$ cat src/rtl/uart_serial_port.sv
// Memory-mapped serial endpoint: CPU bytes are buffered and sent as 8N1 UART frames,
// received frames are buffered for the CPU to drain one byte per read strobe.
module uart_serial_port #(
  parameter int CLKS_PER_BIT = 434,
  parameter int FIFO_DEPTH   = 8
) (
  input  logic       clock,
  input  logic       reset,
  input  logic [7:0] cpu_data_in,
  input  logic       cpu_wren_in,
  input  logic       cpu_rden_in,
  output logic [7:0] cpu_data_out,
  output logic       cpu_valid_out,
  output logic       cpu_ready_out,
  input  logic       uart_rx_in,
  output logic       uart_tx_out,
  output logic       rx_overrun_out,
  output logic       frame_err_out
);

  localparam int AW = $clog2(FIFO_DEPTH);
  localparam int CW = $clog2(CLKS_PER_BIT);

  localparam logic [AW:0]   CNT_FULL  = (AW+1)'(FIFO_DEPTH);
  localparam logic [AW:0]   CNT_ONE   = (AW+1)'(1);
  localparam logic [AW-1:0] PTR_ONE   = AW'(1);
  localparam logic [CW-1:0] BIT_LAST  = CW'(CLKS_PER_BIT - 1);
  localparam logic [CW-1:0] HALF_LAST = CW'(CLKS_PER_BIT / 2 - 1);
  localparam logic [CW-1:0] TICK_ONE  = CW'(1);

  typedef enum logic [1:0] {
    S_IDLE  = 2'd0,
    S_START = 2'd1,
    S_DATA  = 2'd2,
    S_STOP  = 2'd3
  } state_t;

  // TX FIFO storage and control
  logic [7:0]    r_txf_mem [FIFO_DEPTH];
  logic [AW-1:0] r_txf_wr;
  logic [AW-1:0] r_txf_rd;
  logic [AW:0]   r_txf_cnt;
  logic          w_tx_push;
  logic          w_tx_pop;

  // TX serializer
  state_t        r_tx_state;
  logic [CW-1:0] r_tx_cnt;
  logic [2:0]    r_tx_idx;
  logic [7:0]    r_tx_shift;
  logic          r_tx_line;
  logic          w_tx_bit_end;

  // RX synchronizer and deserializer
  logic          r_rx_meta;
  logic          r_rx_sync;
  state_t        r_rx_state;
  logic [CW-1:0] r_rx_cnt;
  logic [2:0]    r_rx_idx;
  logic [7:0]    r_rx_shift;
  logic          w_rx_bit_end;
  logic          w_rx_stop_sample;
  logic          w_rx_push_req;
  logic          w_rx_push;
  logic          w_rx_pop;

  // RX FIFO storage and control
  logic [7:0]    r_rxf_mem [FIFO_DEPTH];
  logic [AW-1:0] r_rxf_wr;
  logic [AW-1:0] r_rxf_rd;
  logic [AW:0]   r_rxf_cnt;

  // Sticky error flags
  logic          r_overrun;
  logic          r_frame_err;

  assign w_tx_push    = cpu_wren_in && (r_txf_cnt != CNT_FULL);
  assign w_tx_bit_end = (r_tx_cnt == BIT_LAST);
  // The serializer loads the next byte either from idle or straight out of a stop bit.
  assign w_tx_pop     = (r_txf_cnt != '0) &&
                        ((r_tx_state == S_IDLE) || ((r_tx_state == S_STOP) && w_tx_bit_end));

  assign w_rx_bit_end     = (r_rx_cnt == BIT_LAST);
  assign w_rx_stop_sample = (r_rx_state == S_STOP) && w_rx_bit_end;
  assign w_rx_push_req    = w_rx_stop_sample && r_rx_sync;
  assign w_rx_push        = w_rx_push_req && (r_rxf_cnt != CNT_FULL);
  assign w_rx_pop         = cpu_rden_in && (r_rxf_cnt != '0);

  assign cpu_data_out   = (r_rxf_cnt != '0) ? r_rxf_mem[r_rxf_rd] : 8'h00;
  assign cpu_valid_out  = (r_rxf_cnt != '0);
  assign cpu_ready_out  = (r_txf_cnt != CNT_FULL);
  assign uart_tx_out    = r_tx_line;
  assign rx_overrun_out = r_overrun;
  assign frame_err_out  = r_frame_err;

  // TX FIFO: CPU pushes, serializer pops
  always_ff @(posedge clock) begin
    if (reset) begin
      r_txf_wr  <= '0;
      r_txf_rd  <= '0;
      r_txf_cnt <= '0;
    end else begin
      if (w_tx_push) begin
        r_txf_mem[r_txf_wr] <= cpu_data_in;
        r_txf_wr            <= r_txf_wr + PTR_ONE;
      end
      if (w_tx_pop) begin
        r_txf_rd <= r_txf_rd + PTR_ONE;
      end
      case ({w_tx_push, w_tx_pop})
        2'b10:   r_txf_cnt <= r_txf_cnt + CNT_ONE;
        2'b01:   r_txf_cnt <= r_txf_cnt - CNT_ONE;
        default: r_txf_cnt <= r_txf_cnt;
      endcase
    end
  end

  // TX frame FSM with registered line output
  always_ff @(posedge clock) begin
    if (reset) begin
      r_tx_state <= S_IDLE;
      r_tx_cnt   <= '0;
      r_tx_idx   <= 3'd0;
      r_tx_shift <= 8'h00;
      r_tx_line  <= 1'b1;
    end else begin
      case (r_tx_state)
        S_IDLE: begin
          r_tx_cnt <= '0;
          if (w_tx_pop) begin
            r_tx_state <= S_START;
            r_tx_shift <= r_txf_mem[r_txf_rd];
            r_tx_line  <= 1'b0;
          end else begin
            r_tx_line  <= 1'b1;
          end
        end
        S_START: begin
          if (w_tx_bit_end) begin
            r_tx_state <= S_DATA;
            r_tx_cnt   <= '0;
            r_tx_idx   <= 3'd0;
            r_tx_line  <= r_tx_shift[0];
          end else begin
            r_tx_cnt   <= r_tx_cnt + TICK_ONE;
          end
        end
        S_DATA: begin
          if (w_tx_bit_end) begin
            r_tx_cnt   <= '0;
            r_tx_shift <= {1'b0, r_tx_shift[7:1]};
            if (r_tx_idx == 3'd7) begin
              r_tx_state <= S_STOP;
              r_tx_line  <= 1'b1;
            end else begin
              r_tx_idx   <= r_tx_idx + 3'd1;
              r_tx_line  <= r_tx_shift[1];
            end
          end else begin
            r_tx_cnt   <= r_tx_cnt + TICK_ONE;
          end
        end
        S_STOP: begin
          if (w_tx_bit_end) begin
            r_tx_cnt <= '0;
            if (w_tx_pop) begin
              r_tx_state <= S_START;
              r_tx_shift <= r_txf_mem[r_txf_rd];
              r_tx_line  <= 1'b0;
            end else begin
              r_tx_state <= S_IDLE;
              r_tx_line  <= 1'b1;
            end
          end else begin
            r_tx_cnt <= r_tx_cnt + TICK_ONE;
          end
        end
        default: begin
          r_tx_state <= S_IDLE;
          r_tx_cnt   <= '0;
          r_tx_line  <= 1'b1;
        end
      endcase
    end
  end

  // Two-flop synchronizer for the asynchronous line, idling high
  always_ff @(posedge clock) begin
    if (reset) begin
      r_rx_meta <= 1'b1;
      r_rx_sync <= 1'b1;
    end else begin
      r_rx_meta <= uart_rx_in;
      r_rx_sync <= r_rx_meta;
    end
  end

  // RX frame FSM: mid-start check, then one sample per bit period
  always_ff @(posedge clock) begin
    if (reset) begin
      r_rx_state <= S_IDLE;
      r_rx_cnt   <= '0;
      r_rx_idx   <= 3'd0;
      r_rx_shift <= 8'h00;
    end else begin
      case (r_rx_state)
        S_IDLE: begin
          r_rx_cnt <= '0;
          if (!r_rx_sync) begin
            r_rx_state <= S_START;
          end
        end
        S_START: begin
          if (r_rx_cnt == HALF_LAST) begin
            r_rx_cnt   <= '0;
            r_rx_idx   <= 3'd0;
            r_rx_state <= r_rx_sync ? S_IDLE : S_DATA;
          end else begin
            r_rx_cnt   <= r_rx_cnt + TICK_ONE;
          end
        end
        S_DATA: begin
          if (w_rx_bit_end) begin
            r_rx_cnt   <= '0;
            r_rx_shift <= {r_rx_sync, r_rx_shift[7:1]};
            if (r_rx_idx == 3'd7) begin
              r_rx_state <= S_STOP;
            end else begin
              r_rx_idx   <= r_rx_idx + 3'd1;
            end
          end else begin
            r_rx_cnt <= r_rx_cnt + TICK_ONE;
          end
        end
        S_STOP: begin
          if (w_rx_bit_end) begin
            r_rx_cnt   <= '0;
            r_rx_state <= S_IDLE;
          end else begin
            r_rx_cnt   <= r_rx_cnt + TICK_ONE;
          end
        end
        default: begin
          r_rx_state <= S_IDLE;
          r_rx_cnt   <= '0;
        end
      endcase
    end
  end

  // RX FIFO: deserializer pushes, CPU pops
  always_ff @(posedge clock) begin
    if (reset) begin
      r_rxf_wr  <= '0;
      r_rxf_rd  <= '0;
      r_rxf_cnt <= '0;
    end else begin
      if (w_rx_push) begin
        r_rxf_mem[r_rxf_wr] <= r_rx_shift;
        r_rxf_wr            <= r_rxf_wr + PTR_ONE;
      end
      if (w_rx_pop) begin
        r_rxf_rd <= r_rxf_rd + PTR_ONE;
      end
      case ({w_rx_push, w_rx_pop})
        2'b10:   r_rxf_cnt <= r_rxf_cnt + CNT_ONE;
        2'b01:   r_rxf_cnt <= r_rxf_cnt - CNT_ONE;
        default: r_rxf_cnt <= r_rxf_cnt;
      endcase
    end
  end

  // Sticky flags; a full FIFO drops the byte even if the CPU pops on the same edge
  always_ff @(posedge clock) begin
    if (reset) begin
      r_overrun   <= 1'b0;
      r_frame_err <= 1'b0;
    end else if (w_rx_stop_sample) begin
      if (!r_rx_sync) begin
        r_frame_err <= 1'b1;
      end else if (r_rxf_cnt == CNT_FULL) begin
        r_overrun <= 1'b1;
      end else begin
        r_overrun <= r_overrun;
      end
    end else begin
      r_overrun   <= r_overrun;
      r_frame_err <= r_frame_err;
    end
  end

endmodule

$ cat config.mk
export PLATFORM = asap7
export DESIGN_NAME = uart_serial_port
export DESIGN_NICKNAME = d
export VERILOG_FILES = /design/src/rtl/uart_serial_port.sv
export SDC_FILE = /design/constraint.sdc
export NUM_CORES = 1
export LEC_CHECK = 0
export BUFFER_PORTS_ARGS = -buffer_cell BUFx4_ASAP7_75t_R
export CAP_MARGIN = 20
export CORE_ASPECT_RATIO = 1.5
export CORE_MARGIN = 0.5
export CORE_UTILIZATION = 35
export CORNER = BC
export CTS_BUF_LIST = BUFx16f_ASAP7_75t_R
export DETAILED_ROUTE_END_ITERATION = 6
export HOLD_SLACK_MARGIN = 3.0
export MAX_ROUTING_LAYER = M5
export PLACE_DENSITY = 0.55
export SETUP_SLACK_MARGIN = 5.0
export SYNTH_ARGS = -nofsm -noshare
export SYNTH_HDL_FRONTEND = slang
export SYNTH_SLANG_ARGS = --single-unit
$ cat constraint.sdc
# times in ps, capacitances in fF
create_clock -name clock -period 400 [get_ports clock]
set_input_delay 0 -clock clock [delete_from_list [all_inputs] [get_ports clock]]
set_output_delay 0 -clock clock [all_outputs]
set_load 2 [all_outputs]
### Yosys cells after proc, flatten, opt, wreduce, memory -nomap -nowiden

Memory sizes are Yosys's and may differ from the RTL's. A register that Yosys moved wholly into a read port is not among the register bits.
Index checks and enable logic that the tools add are counted.

| storage, ports and cells | value |
|---|---|
| flip-flop bits (word level) | 69 |
| bits in latches | 0 |
| RAM bits | 128 |
| memory bits (read-only) | 0 |
| bits of input ports | 13 |
| memories kept | 2 |

Memory list:

| memory | depth | bits a word | rd ports | clocked after Yosys merged registers in | write ports | line | source |
|---|---|---|---|---|---|---|---|
| r_rxf_mem | 8 | 8 | 1 | 1 | 1 | 68 | `logic [7:0] r_rxf_mem [FIFO_DEPTH];` |
| r_txf_mem | 8 | 8 | 1 | 1 | 1 | 39 | `logic [7:0] r_txf_mem [FIFO_DEPTH];` |

| cells by class | value |
|---|---|
| add/sub/neg operators | 12 |
| multiply operators | 0 |
| divide/modulo/power cells | 0 |
| magnitude comparators | 0 |
| equal/unequal tests | 30 |
| shift-type cells | 0 |
| multiplexer cells | 50 |
| bitwise logic cells | 1 |
| reduce and logical (&&, ||, !) cells | 28 |

Operators by type and width:

| operator | count |
|---|---|
| $mux W8 | 4 |
| $mux W3 | 10 |
| $mux W9 | 3 |
| $pmux W9 S3 | 1 |
| $ne A2 B2 Y1 const B | 12 |
| $pmux W8 S3 | 1 |
| $mux W2 | 11 |
| $add A3 B1 Y3 const B | 6 |
| $add A9 B1 Y9 const B | 2 |
| $eq A9 B9 Y1 const B | 2 |
| $pmux W9 S2 | 1 |
| $pmux W2 S4 | 2 |
| $pmux W4 S2 | 2 |
| $eq A2 B2 Y1 const B | 6 |
| $mux W1 | 12 |
| $pmux W3 S2 | 2 |
| $reduce_and A5 Y1 | 2 |
| $eq A9 B8 Y1 const B | 1 |
| $reduce_and A3 Y1 | 3 |
| $add A4 B1 Y4 const B | 2 |
| $eq A2 B1 Y1 const B | 4 |
| $ne A4 B4 Y1 const B | 2 |
| $reduce_and A4 Y1 | 2 |
| $reduce_bool A2 Y1 | 4 |
| other kinds (13) | 24 |

### Longest topological paths before layout

| logic depth | value |
|---|---|
| depth after elaboration | 7 |
| mapped depth | 12 |
| mapped depth without buffers | 11 |

### Worst setup path after synthesis

Ideal clock, no wire load.

| timing | value |
|---|---|
| path type | register to register |
| from | reg r_tx_state[0] |
| to | reg r_txf_cnt[3] |
| library setup time | 15.3 ps |
| arrival | 267.2 ps |
| required time | 384.7 ps |
| setup slack | 117.5 ps |
| cell stages (with the launch flop) | 13 |
| path buffers | 1 |
| clock period less this slack | 282.5 ps |
| cell sequence | DFFHQNx1 BUFx2 INVx1 AND5x1 AOI22x1 OR2x2 INVx1 FAx1 FAx1 AND2x2 OAI21x1 NAND3x1 AND3x1 |

| on the way | value |
|---|---|
| cells in the longest elaborated chain, start to end | 6 |

Ends and longest elaborated chain:

| element | line | source |
|---|---|---|
| start, declared | 47 | `state_t r_tx_state;` |
| start signal, assigned | 121 | `r_tx_state <= S_IDLE;` |
| start signal, assigned | 131 | `r_tx_state <= S_START;` |
| start signal, assigned | 140 | `r_tx_state <= S_DATA;` |
| $eq A2 B2 Y1 | 81 | `((r_tx_state == S_IDLE) \|\| ((r_tx_state == S_STOP) && w_tx_bit_end));` |
| $logic_and A1 B1 Y1 | 81 |  |
| $logic_or A1 B1 Y1 * | 81 |  |
| $logic_and A1 B1 Y1 * | 80 | `assign w_tx_pop = (r_txf_cnt != '0) &&` |
| $eq A2 B1 Y1 / $eq A2 B2 Y1 (equally long branches) | 110 | `case ({w_tx_push, w_tx_pop})` |
| $pmux W4 S2 / $reduce_bool A2 Y1 (equally long branches) | -- |  |
| end signal, assigned | 111 | `2'b10: r_txf_cnt <= r_txf_cnt + CNT_ONE;` |
| end signal, assigned | 112 | `2'b01: r_txf_cnt <= r_txf_cnt - CNT_ONE;` |
| end signal, assigned | 113 | `default: r_txf_cnt <= r_txf_cnt;` |
| end, declared | 42 | `logic [AW:0] r_txf_cnt;` |

Mark *: on every way between the ends. The rest lies on a longest branch, timed or not.
A chain may end at the register's enable or synchronous reset.

### Worst setup path in the final report

| timing | value |
|---|---|
| from | reg r_tx_state[1] |
| to | reg r_txf_cnt[3] |

Same word-level chain as after synthesis.

==> flow_results.org <==
** Worst setup path
- Type of the worst setup path :: flop to flop
- Bufs and invs on worst path :: 2
- Required time of the worst setup path :: between 400 and 500 ps
- Top cell family by delay on the critical path :: simple AND/OR/NAND/NOR gates
- Cell-by-cell trace of the critical path :: INVx1 -> AND5x1 -> AOI22x1 -> OR2x2 -> INVx1 -> FAx1 -> FAx1 -> AND2x2 -> OAI21x1 -> NAND3x1 -> AND3x1
- Largest incremental delay on the critical path :: about 57 ps
- Among all stages on the critical path, the largest delay is contributed by DFFHQNx1.
- CP arrival :: around 360 ps
- Kind of end point of the critical path :: flop
- The worst setup path is launched from a flop.
- CP max FO :: 11

** CTS
- Clock tree synthesis found a total of ~200 sinks.
- In this run the number of H-tree levels came out at 1.
- Clk root buf :: BUFx16f
- Clock slew seen by the registers of the worst setup and hold paths :: between 10 and 15 ps
- The number of hold buffers added after CTS was 41.
- Buffers added to address setup during post-CTS repair amount to 0.
- In this run the deepest clock path goes through 3 buffers.
- TritonCTS built the clock tree.
- Number of buffers created by CTS :: 12
- The later pin in the worst-skew pair is clocked with a latency of around 53 ps.
- Number of gates given a new drive strength after cts :: 0

** Timing
- The number of max-slew violations in the final report came to 0.
- Static timing analysis puts the maximum clock frequency at 3200 MHz.
- Period utilization :: roughly four fifths
- Clock skew on the completed layout was measured at ~5.6 ps.
- On the final layout, the worst hold slack is 7.38 ps.
- The hold violation total from the final report was 0.
- After routing, the total negative slack on setup checks comes to 0 ps.
- Unrepaired setup endpoints after global routing :: false
- Final critical path time including I/O delays and setup :: between 300 and 400 ps
- Setup violations remaining at the end of the flow were counted as 0.
- At the pin with the least slew margin, the transition time is roughly 150 ps.
- Worst relative slew slack :: between 50% and 60%

** Yosys
- The synthesized netlist contains 33 unique library cells.
- Count leader, synth :: DFFHQNx1
- Sequential-to-total area share from yosys stat :: between 40% and 50%
- Counting every net in the synthesized netlist gives ~1100.
- Of all flip-flops after synthesis, the portion carrying an async set or reset was 0%.
- Cell area after synthesis :: between 100 and 150 µm²
- Dominant cells by area after synthesis :: DFFHQNx1, NAND2x1, AO21x1
- Each instance of the synthesized netlist takes up on average roughly 0.13 µm².
- Largest area contributor in the synthesized netlist :: DFFHQNx1
- Synthesis inferred approximately 200 register bits.
- Gate count after technology mapping :: between 1000 and 1500
- Top FF cell, synth :: DFFHQNx1
- Area fraction of the dominant cell type after synthesis :: a little over two fifths
- For this run, the number of Yosys warnings is 1.
- The commonest cells after synthesis are DFFHQNx1, INVx1, NAND2x1.

** Drt
- The detailed router placed ~8800 vias in this run.
- DRC Markers :: 0
- In this run, the number of DRC markers left after iteration 0 of detailed routing was between 150 and 200.
- Detail-routed net length per standard cell :: 2.01 µm
- Vias/cell :: between 6 and 7
- The pre-antenna-repair detailed-routing pass consisted of 4 iterations.
- Total Wirelength :: around 2600 µm
- The detail route stage leaves a number of antenna-violating nets equal to 0.

** Global route
- For this run, the total global-route usage over all layers was measured as under 10%.
- In the global route stage, M2 resource usage came out at between 10% and 20%.
- Via count of the first global-routing pass :: 8280
- The global routing stage identified its most utilized layer as M3.
- Routing usage on M4 :: less than 1%
- Global routing used between 10% and 20% of the available M3 tracks.
- GRT Residual Overflow :: 0
- Entering global routing, the biggest net connects 65 pins.
- Global-route wire length before repair :: 4180 µm

** Finish
- In the final layout, the share of cells above drive strength 1 is roughly 28%.
- The final layout contains ~1100 nets.
- From synthesis to final layout, the design area changed by 7.59%.
- The sequential cells in the finished layout cover a total of 59.2 µm².
- The multi-input combinational cells in the finished layout cover a total of between 70 and 80 µm².
- Final standard cell utilization of the core :: between 30% and 40%
- Antenna diode instance count :: 0
- After filler insertion, the fill cell instance count of the layout stands at 1949.

** Hold path
- The tightest min-delay check is of the input port to flop type.

** Placement
- HPWL after DPL :: roughly 1800 µm
- In this run the tool buffered the top-level ports with 25 buffer cells.
- RePlAce Congestion :: 0.578

** Pwr
- Leakage :: slightly below 100 nW
- IR analysis of the VDD net gives a maximum drop of 6.51 mV.
- Power per cell area :: ~17000 nW/µm²

** Run
- Across the run, the number of max-cap violations was 0.

** Floorplan
- Once the floorplan was initialized, standard cells occupied 35.6% of the core.
- Count of boundary I/O pins :: 26
- Die Height :: 25.6 µm
- Die footprint :: roughly 440 µm²
- Core Rows :: 90
- The region available for standard cell placement spans 396 µm².
- Measured along the x axis, the die boundary spans roughly 17 µm.

** Status
- Run status :: finished clean
-- sequential cells by signal, summed over array words and instances, names as in the netlist, named ones only --
register        flops
r_rx_cnt            9
r_txf_wr            3
r_rxf_rd            3
r_rx_shift          8
r_txf_cnt           4
r_rx_sync           1
r_rxf_mem          64
rx_overrun_out      1
r_tx_idx            3
r_rxf_cnt           4
r_rx_state          2
r_txf_mem          64
r_rx_meta           1
r_rx_idx            3
uart_tx_out         1
r_tx_cnt            9
r_txf_rd            3
r_tx_shift          8
r_tx_state          2
frame_err_out       1
r_rxf_wr            3
-- report_power, final --
group          switching [mW]  internal, mW
logic                   0.375         0.460
clock network           0.275         0.324
registers              0.0944         0.983
-- layout make-up --
class | instances | share of cell area, %
Tap cell | 180 | 3.46
Timing Repair Buffer | 71 | 3.98
Clock inverter | 5 | 0.173
Inverter | 110 | 3.17
Clock buffer | 14 | 2.96
Sequential cell | 203 | 39.1
Multi-Input combinational cell | 726 | 47.2
-- path summary, 6_finish.rpt --
| check | from | endpoint | slack, ps | depth (start not counted) |
|---|---|---|---|---|
| min reg2reg | r_rx_meta | r_rx_sync | 31 | 1 |
| max | r_tx_state[1] | r_txf_cnt[3] | 88 | 11 |
| max reg2reg | r_tx_state[1] | r_txf_cnt[3] | 88 | 11 |
| min | cpu_wren_in | r_txf_wr[0] | 7 | 6 |
-- cell usage in the layout (no fill, tap or decap), drive strengths merged, types with 8 or more instances in the layout --
cell type / synthesis / final
AND2: 85 / 85
AND3: 52 / 52
AND4: 11 / 11
AO21: 96 / 96
AOI21: 65 / 65
BUF: 71 / 85
DFFHQN: 203 / 203
INV: 110 / 115
NAND2: 107 / 107
NOR2: 79 / 79
OA21: 32 / 32
OA211: 70 / 70
OAI21: 18 / 18
OR2: 21 / 21
OR3: 35 / 35
OR4: 12 / 12
XOR2: 8 / 8
-- kinds of logic (layout without fill, tap and decap cells) --
group	count (synthesis)	count (layout)	synth area share [%]
buf+inv	181	200	7.21
compound gates	294	294	22.2
xor+xnor	14	14	1.60
flops	203	203	42.0
fa+ha+maj	3	3	0.435
simple gates	415	415	26.5
-- through the flow --
step	total power [mW]	cells	cell area (µm²)	setup slack, ps
4_1_cts	2.53	1309	152	89.0
2_1_floorplan	1.81	1110	141	117
3_5_place_dp	1.92	1249	144	83.6
3_3_place_gp	1.92	1249	144	88.9
5_1_grt	2.59	1309	152	77.1
6_report	2.51	1309	152	87.8
-- worst reg2reg max path: stages, from the launching register on --
cell and delay, ps:
DFFHQNx1 57, INVx1 41, AND5x1 42, AOI22x1 22, OR2x2 26, INVx1 11, FAx1 18, FAx1 25
AND2x2 19, OAI21x1 11, NAND3x1 15, AND3x1 19
-- metal layers --
layer	vias up	routed length (µm)
M4	25	84
M5	0	38
M1	3718	-
M7	-	0
M3	204	1490
M2	4813	1020
M6	0	0
Power figures use the tool's default switching activity.
